$ cat src/rtl/adder_chunk_serial_pkg.sv
// Shared types and sizing helpers for the chunk-serial ripple-carry adder.
package adder_chunk_serial_pkg;

    typedef enum logic [1:0] {
        IDLE = 2'd0,
        CALC = 2'd1,
        DONE = 2'd2
    } state_e;

    function automatic int nchunks(input int width, input int chunk);
        return width / chunk;
    endfunction

    // An index register needs at least one bit, even when NCHUNKS is 1.
    function automatic int idx_width(input int n);
        return (n <= 1) ? 1 : $clog2(n);
    endfunction

endpackage

$ cat src/rtl/adder_chunk_serial_chunk.sv
// Combinational CHUNK-bit ripple-carry slice built from gate-level full adders.
module adder_ripple_carry_chunk #(
    parameter int CHUNK = 4
) (
    input  logic [CHUNK-1:0] in0,
    input  logic [CHUNK-1:0] in1,
    input  logic             cin,
    output logic [CHUNK-1:0] sum,
    output logic             cout
);

    logic [CHUNK:0] carry;

    assign carry[0] = cin;

    for (genvar i = 0; i < CHUNK; i++) begin : g_fa
        logic prop;
        assign prop       = in0[i] ^ in1[i];
        assign sum[i]     = prop ^ carry[i];
        assign carry[i+1] = (in0[i] & in1[i]) | (prop & carry[i]);
    end

    assign cout = carry[CHUNK];

endmodule

$ cat src/rtl/adder_chunk_serial.sv
// Multi-cycle adder: WIDTH-bit operands summed CHUNK bits per clock with a registered carry.
// Optional subtract mode under ADDER_CHUNK_SERIAL_SUB_EN (adds a 'sub' input).
//
// state | meaning
// IDLE  | ready for operands
// CALC  | one chunk summed per cycle, low chunk first
// DONE  | result presented until the consumer takes it
module adder_chunk_serial
    import adder_chunk_serial_pkg::*;
#(
    parameter int WIDTH = 16,
    parameter int CHUNK = 4
) (
    input  logic             clk,
    input  logic             reset,
    input  logic             istream_val,
    output logic             istream_rdy,
    input  logic [WIDTH-1:0] in0,
    input  logic [WIDTH-1:0] in1,
    input  logic             cin,
`ifdef ADDER_CHUNK_SERIAL_SUB_EN
    input  logic             sub,
`endif
    output logic             ostream_val,
    input  logic             ostream_rdy,
    output logic [WIDTH-1:0] sum,
    output logic             cout
);

    localparam int NCHUNKS = nchunks(WIDTH, CHUNK);
    localparam int IDXW    = idx_width(NCHUNKS);
    localparam logic [IDXW-1:0] LAST_IDX = IDXW'(NCHUNKS - 1);

    state_e           state_q, state_d;
    logic [WIDTH-1:0] a_q, a_d;
    logic [WIDTH-1:0] b_q, b_d;
    logic [WIDTH-1:0] sum_q, sum_d;
    logic             cout_q, cout_d;
    logic             carry_q, carry_d;
    logic [IDXW-1:0]  idx_q, idx_d;

    logic [CHUNK-1:0] chunk_a;
    logic [CHUNK-1:0] chunk_b;
    logic [CHUNK-1:0] chunk_sum;
    logic             chunk_cout;

    assign chunk_a = a_q[int'(idx_q)*CHUNK +: CHUNK];
    assign chunk_b = b_q[int'(idx_q)*CHUNK +: CHUNK];

    adder_ripple_carry_chunk #(
        .CHUNK (CHUNK)
    ) u_chunk (
        .in0  (chunk_a),
        .in1  (chunk_b),
        .cin  (carry_q),
        .sum  (chunk_sum),
        .cout (chunk_cout)
    );

    always_comb begin
        state_d = state_q;
        a_d     = a_q;
        b_d     = b_q;
        sum_d   = sum_q;
        cout_d  = cout_q;
        carry_d = carry_q;
        idx_d   = idx_q;

        case (state_q)
            IDLE: begin
                if (istream_val) begin
                    a_d     = in0;
`ifdef ADDER_CHUNK_SERIAL_SUB_EN
                    // Subtraction reuses the adder: a + ~b + ~cin == a - b - cin.
                    b_d     = sub ? ~in1 : in1;
                    carry_d = sub ? ~cin : cin;
`else
                    b_d     = in1;
                    carry_d = cin;
`endif
                    idx_d   = '0;
                    sum_d   = '0;
                    state_d = CALC;
                end
            end
            CALC: begin
                sum_d[int'(idx_q)*CHUNK +: CHUNK] = chunk_sum;
                carry_d = chunk_cout;
                if (idx_q == LAST_IDX) begin
                    cout_d  = chunk_cout;
                    idx_d   = '0;
                    state_d = DONE;
                end else begin
                    idx_d = idx_q + IDXW'(1);
                end
            end
            DONE: begin
                if (ostream_rdy) begin
                    state_d = IDLE;
                end
            end
            default: state_d = IDLE;
        endcase
    end

    always_ff @(posedge clk) begin
        if (reset) begin
            state_q <= IDLE;
            a_q     <= '0;
            b_q     <= '0;
            sum_q   <= '0;
            cout_q  <= 1'b0;
            carry_q <= 1'b0;
            idx_q   <= '0;
        end else begin
            state_q <= state_d;
            a_q     <= a_d;
            b_q     <= b_d;
            sum_q   <= sum_d;
            cout_q  <= cout_d;
            carry_q <= carry_d;
            idx_q   <= idx_d;
        end
    end

    assign istream_rdy = (state_q == IDLE);
    assign ostream_val = (state_q == DONE);
    assign sum         = sum_q;
    assign cout        = cout_q;

endmodule

$ cat config.mk
export PLATFORM = asap7
export DESIGN_NAME = adder_chunk_serial
export DESIGN_NICKNAME = d
export VERILOG_FILES = /design/src/rtl/adder_chunk_serial_pkg.sv /design/src/rtl/adder_chunk_serial_chunk.sv /design/src/rtl/adder_chunk_serial.sv
export SDC_FILE = /design/constraint.sdc
export NUM_CORES = 1
export LEC_CHECK = 0
export BUFFER_PORTS_ARGS = -buffer_cell BUFx2_ASAP7_75t_R
export CAP_MARGIN = 40
export CORE_MARGIN = 1
export CORE_UTILIZATION = 61
export CORNER = WC
export DETAILED_ROUTE_END_ITERATION = 8
export GPL_TIMING_DRIVEN = 1
export PLACE_DENSITY = 0.91
export SLEW_MARGIN = 20
export SYNTH_ARGS = -nofsm -noshare
export SYNTH_HDL_FRONTEND = slang
export SYNTH_HIERARCHICAL = 1
export SYNTH_MINIMUM_KEEP_SIZE = 0
export SYNTH_SLANG_ARGS = --single-unit
$ cat constraint.sdc
# times in ps, capacitances in fF
create_clock -name clk -period 1410 [get_ports clk]
set_input_delay 70.5 -clock clk [delete_from_list [all_inputs] [get_ports clk]]
set_output_delay 70.5 -clock clk [all_outputs]
set_load 5 [all_outputs]
==> results.md, run 1 <==
* Status: finished clean
* Mapped Avg Cell Area at 0.123 µm²
* # port buffers at 55
* Flop2flop setup slack at 630 ps
* CP max FO at 15
* Hold Path Origin: in0[5]
* Worst EP arrival at 847 ps
* Layout cell share with drive strength beyond 1 at 47.7%
* Hold Slack at 15.2 ps
* Register area share after synthesis at 38.8%
* Setup TNS at 0 ps
* First DRT Iteration DRCs at 99
* Die ar. at 103 µm²
* Num rows at 29
* Reg clk slew, reported paths at 77 ps
* Diode count at 0
* Nets@finish at 367
* Critical R2R Launch: idx_q[0]
* Post-synth top area share at 38.8%
* Hold path depth at 2
* CTS H-tree depth at 2
* Simple logic cell fraction of the synthesized area at 17.0%
* Post-route ant nets at 0
* Worst r2r path cells at 13
* Netlist cell types at 27
* Die Ht at 10.2 µm
* # IOs at 56
* Worst-case clock buffer depth at 2
* Syn. warnings at 33
* Max Cap Violations at 0
* Slew Viols, Final at 0
* Synth-to-Final Area Change at 2.80%
* Worst Path Required at 1477 ps
* Post-Layout Cell Count at 385
* Hold_buf cts at 1
* Critical path class: flip-flop to flip-flop
* First-pass GRT wire length at 1050 µm
* Tcrit/Tclk final at 55.3%
* Final setup violation count at 0
* Fillers at 307
* Yosys reg bits at 54
* DR WL/cell at 1.65 µm
* M3 Routed Length at 309 µm
* CTS Buf Count at 5
* Hold Path Sink: a_q[5]
* Post-Syn Area at 40.6 µm²
* Max-slew headroom at 26.8%
* Vias at 2,578
* Post_cts resized at 0
* Overflow after GRT at 0
* RSZ-0062 raised after global routing: no
* Largest family of logic cells by synthesized area: compound AO/OA/AOI/OAI gates
* Least-Margin Pin Slew at 234 ps
* Minimum clock period at 780 ps
* Vias in the first global route at 2,462
* Die Wd at 10.2 µm
* GP Congestion at 0.553
* Crit-path cells: INVx1 > OA211x2 > AO21x1 > FAx1 > INVx3 > FAx1 > INVx3 > FAx1 > INVx3 > FAx1 > INVx3 > AND2x2 > AO32x1
* Area contributors post-synth: DFFHQNx1 39%, OA211x2 12%, BUFx2 8.4%
* DRT Wirelength at 637 µm
* Largest net degree at the start of global routing at 56
* Reg2Reg Capture Point: sum[15]
* Post-Place Cells at 375
* XOR/XNOR Fraction of Synth Area at 0%
* Post-synthesis compound-gate area fraction at 22.1%
* Lkg Pwr at 499 nW
* Startpoint types: flip-flop
* Clk sinks at 54
* Hold WC Path Type: primary input to flip-flop
* Slowest Stage Delay on Critical Path at 153 ps
* Max Freq at 1280 MHz
* P per Cell Area at 1860 nW/µm²
* Routed M2 length at 229 µm
* DR vias/cell at 6.70
* Core area at 63.4 µm²
* Worst Skew at 12.8 ps
* Drc violations at 0
* TritonCTS clock tree: built
* Total GRT Usage at 7.94%
* Total setup buffers inserted after CTS at 0
* Crit. End Element: flip-flop
* Initial core utilization at 64.0%
* Final hold viol count at 0
* Worst IR drop on VDD at 0.000554 V
* CP max stage cell: DFFHQNx1
* Leading area contributor after synthesis: DFFHQNx1
* Root buffer cell: BUFx2
* Synth Net Count at 371
* Post-DP HPWL at 473 µm
* Mapped Cells at 330
* M4 wire len at 63 µm
* Adder-Cell Fraction of Synth Area at 2.01%
* Clock latency at the later pin of the worst-skew pair at 90 ps
* First drt pass iteration count at 4
## worst max-delay path, delay by kind of cell (launching register included)
family | cells | cell delay (ps)
simple gates | 1 | 36
buf+inv | 5 | 165
flops | 1 | 153
fa+ha+maj | 4 | 235
compound gates | 3 | 169
## logic make-up after synthesis
kind of cell / count (synthesis)
buffers and inverters: 117
AO/OA/AOI/OAI: 81
AND/OR/NAND/NOR: 74
flip-flops: 54
adder cells (fa/ha/maj): 4
## worst max-delay path by stage
stage	from	to	slack (ps)	cells past startpoint
floorplan	idx_q[1]	sum[15]	693	16
global placement	idx_q[0]	sum[15]	658	13
detailed placement	idx_q[0]	sum[15]	645	13
CTS	idx_q[0]	sum[15]	631	13
global route	idx_q[0]	sum[15]	599	13
finish	idx_q[0]	sum[15]	630	13
## where the power goes
group          internal, mW  switching (mW)  total, mW  leakage (nW)
logic               0.00854         0.00783     0.0167           335
registers            0.0385         0.00181     0.0404           147
clock network       0.00924          0.0110     0.0202          16.6
## layer usage
metal	vias up	GRT usage (%)	share of wire, %
M1	1032	-	-
M2	1339	16.8	36
M3	168	15.8	49
M4	39	2.66	9.9
M5	0	3.65	5.3
M6	0	0	0
M7	-	0	0
## synthesized netlist by cell type, drive strengths merged
cell / number
AND2: 8
AND3: 2
AND4: 4
AO21: 16
AO32: 16
AOI21: 1
AOI211: 1
BUF: 69
DFFHQN: 54
FA: 4
INV: 48
NAND2: 26
NOR2: 11
OA21: 4
OA211: 43
OR2: 16
OR3: 5
OR4: 2
## cells in the final DEF (no fill, tap or decap)
cell type	instances
INVx3	10
DFFHQNx2	1
AOI211x1	1
FAx1	4
OR4x2	1
DFFHQNx1	53
AND3x2	1
AO32x1	16
AND4x2	4
AO21x1	16
NAND2x1	25
AND2x2	5
OR4x1	1
INVx2	2
BUFx24	1
INVx1	37
AOI21x1	1
OA21x2	4
OR3x1	5
OR2x2	16
OA211x2	43
NAND2x2	1
AND3x1	1
AND2x4	3
BUFx2	64
NOR2x1	11
## flip-flops by register name, indices dropped and copies added (netlist names)
register	count
idx_q	2
carry_q	1
sum	16
b_q	16
a_q	16
state_q	2
cout	1
## layout make-up
cell class              instances  area (µm²)  area share, %
clock buffers                   7       0.875           2.10
clock inverters                 1      0.0729          0.175
inverters                      48        2.39           5.73
multi-input cells             159        16.7           40.0
flip-flops and latches         54        15.8           37.8
well taps                      58        1.69           4.06
repair buffers                 58        4.23           10.1
## through the flow
step	util (%)	instance area, µm²	setup WS (ps)	total power, mW
6_report	65.7	41.7	630	0.0774
4_1_cts	65.6	41.6	631	0.0774
5_1_grt	65.7	41.7	599	0.0794
3_5_place_dp	64.0	40.6	645	0.0584
2_1_floorplan	-	40.6	693	0.0581
3_3_place_gp	64.0	40.6	658	0.0581
No activity file was read; power rests on OpenSTA's default activity.
==> run 2, diff against run 1 <==
--- a/config.mk
+++ b/config.mk
@@ -8,11 +8,11 @@
 export BUFFER_PORTS_ARGS = -buffer_cell BUFx2_ASAP7_75t_R
 export CAP_MARGIN = 40
 export CORE_MARGIN = 1
-export CORE_UTILIZATION = 61
+export CORE_UTILIZATION = 56
 export CORNER = WC
 export DETAILED_ROUTE_END_ITERATION = 8
 export GPL_TIMING_DRIVEN = 1
-export PLACE_DENSITY = 0.91
+export PLACE_DENSITY = 0.85
 export SLEW_MARGIN = 20
 export SYNTH_ARGS = -nofsm -noshare
 export SYNTH_HDL_FRONTEND = slang
==> constraint.sdc (replaced) <==
# times in ps, capacitances in fF
create_clock -name clk -period 770 [get_ports clk]
set_input_delay 38.5 -clock clk [delete_from_list [all_inputs] [get_ports clk]]
set_output_delay 38.5 -clock clk [all_outputs]
set_load 5 [all_outputs]
==> run 2 against run 1 <==
  * Clock skew fell by 0.44 ps
  * Worst setup slack worse by 560 ps
  * First-iteration DRC count shrank 25%
  * Die area up 7.1%
  * Count of clock-buffer cells in the layout stayed put
  * Critical path type unchanged
  * Largest cell class unchanged
  * Highest routed layer unchanged
==> results.md, run 2 (same netlist as run 1, synthesis figures left out) <==
* Final setup margin at 72.1 ps (was 630 ps)
* DR vias/cell at 6.24 (was 6.70)
* Num rows at 31 (was 29)
* Highest metal used: M5 (unchanged)
* Worst r2r path cells at 12 (was 13)
* CP max FO at 21 (was 15)
* First DRT Iteration DRCs at 74 (was 99)
* Clock latency at the later pin of the worst-skew pair at 89 ps (was 90 ps)
* Post-DP HPWL at 466 µm (was 473 µm)
* # port buffers at 55 (unchanged)
* Crit. End Element: flip-flop (unchanged)
* Routed M2 length at 251 µm (was 229 µm)
* Status: finished clean (unchanged)
* Lkg Pwr at 534 nW (was 499 nW)
* Diode count at 0 (unchanged)
* Max-slew headroom at 29.3% (was 26.8%)
* Slew Viols, Final at 0 (unchanged)
* Max Cap Violations at 0 (unchanged)
* GP Congestion at 0.539 (was 0.553)
* Hold_buf cts at 36 (was 1)
* Root buffer cell: BUFx2 (unchanged)
* Die ar. at 110 µm² (was 103 µm²)
* Post-place setup slack at 79.8 ps (was 645 ps)
* Worst Path Required at 845 ps (was 1477 ps)
* Final hold viol count at 0 (unchanged)
* Total setup buffers inserted after CTS at 0 (unchanged)
* CTS H-tree depth at 2 (unchanged)
* Post_cts resized at 0 (unchanged)
* Least-Margin Pin Slew at 226 ps (was 234 ps)
* Die Wd at 10.5 µm (was 10.2 µm)
* Drc violations at 0 (unchanged)
* Reg clk slew, reported paths at 78 ps (was 77 ps)
* Clk sinks at 54 (unchanged)
* Setup TNS at 0 ps (unchanged)
* Hold path depth at 4 (was 2)
* Minimum clock period at 698 ps (was 780 ps)
* Initial core utilization at 57.2% (was 64.0%)
* Overflow after GRT at 0 (unchanged)
* First drt pass iteration count at 4 (unchanged)
* Worst IR drop on VDD at 0.000803 V (was 0.000554 V)
* Worst Skew at 12.3 ps (was 12.8 ps)
* Most frequent cells in the layout: 100 x BUFx2, 53 x DFFHQNx1, 43 x OA211x2, 37 x INVx1, 25 x NAND2x1 (was 64 x BUFx2, 53 x DFFHQNx1, 43 x OA211x2, 37 x INVx1, 25 x NAND2x1)
* Vias at 2,657 (was 2,578)
* Vias in the first global route at 2,633 (was 2,462)
* CTS Buf Count at 5 (unchanged)
* DR WL/cell at 1.53 µm (was 1.65 µm)
* Core area at 71.0 µm² (was 63.4 µm²)
* TritonCTS clock tree: built (unchanged)
* P per Cell Area at 3160 nW/µm² (was 1860 nW/µm²)
* First-pass GRT wire length at 1120 µm (was 1050 µm)
* Hold WC Path Type: primary input to flip-flop (unchanged)
* Startpoint types: flip-flop (unchanged)
* Critical path class: flip-flop to flip-flop (unchanged)
* Largest net degree at the start of global routing at 56 (unchanged)
* Post-layout util at 62.6% (was 65.7%)
* # IOs at 56 (unchanged)
* Nets@finish at 404 (was 367)
* Post-route ant nets at 0 (unchanged)
* Die Ht at 10.5 µm (was 10.2 µm)
* Total GRT Usage at 7.59% (was 7.94%)
* DRT Wirelength at 650 µm (was 637 µm)
* Commonest non-fill, non-tap cell in the layout: BUFx2 (unchanged)
* RSZ-0062 raised after global routing: no (unchanged)
* Worst EP arrival at 773 ps (was 847 ps)
* Final Cell Area at 44.4 µm² (was 41.7 µm²)
* Synth-to-Final Area Change at 9.49% (was 2.80%)
* Max Freq at 1430 MHz (was 1280 MHz)
* M4 wire len at 53 µm (was 63 µm)
* Final setup violation count at 0 (unchanged)
* Overall Power at 0.140 mW (was 0.0774 mW)
* Dpl cell area at 40.9 µm² (was 40.6 µm²)
* M3 Routed Length at 322 µm (was 309 µm)
* Worst-case clock buffer depth at 2 (unchanged)
* Layout cell share with drive strength beyond 1 at 53.0% (was 47.7%)
* Tcrit/Tclk final at 90.6% (was 55.3%)
## run 2: cell count changes in the layout (fill, tap and decap cells not counted), sizes merged
cell,before,now
BUF,65,102
## run 2: metrics by stage
step | std cells | hold WS, ps
floorplan | 330 | 29.8
global placement | 382 | 69.3
detailed placement | 382 | 68.9
CTS | 426 | 12.4
global route | 426 | 10.1
finish | 426 | 14.4
## run 2: where the power goes
part	switching (mW)	internal (mW)	total [mW]
registers	0.00262	0.0705	0.0732
clock network	0.0198	0.0143	0.0342
logic	0.0153	0.0174	0.0331
total	0.0378	0.102	0.140
## run 2: path summary, 6_finish.rpt
| kind | end | from | slack [ps] |
|---|---|---|---|
| worst max-delay path | sum[15] | idx_q[1] | 72 |
| worst min-delay path | idx_q[1] | reset | 14 |
| worst max register to register | sum[15] | idx_q[1] | 72 |
| worst min register to register | sum[10] | sum[10] | 97 |
## run 2: cell type report
cell class / instances / area, µm²
Multi-Input combinational cell: 159 / 16.7
Tap cell: 62 / 1.81
Clock inverter: 1 / 0.0729
Fill cell: 374 / 26.6
Inverter: 48 / 2.39
Clock buffer: 7 / 0.773
Timing Repair Buffer: 95 / 6.93
Sequential cell: 54 / 15.8
## run 2: critical path, cell delays in order (launching register included)
cell and delay (ps):
DFFHQNx2 157, BUFx2 83, NAND2x1 21, OA211x2 54, AO21x1 43, FAx1 52
INVx3 20, FAx1 46, INVx3 20, FAx1 92, INVx3 17, AND2x2 36
AO32x1 40
## run 2: per-layer routing
layer	GRT usage, %	up-vias
M7	0	-
M6	0	0
M5	2.26	0
M4	2.61	34
M3	15.7	126
M2	16.3	1390
M1	-	1107
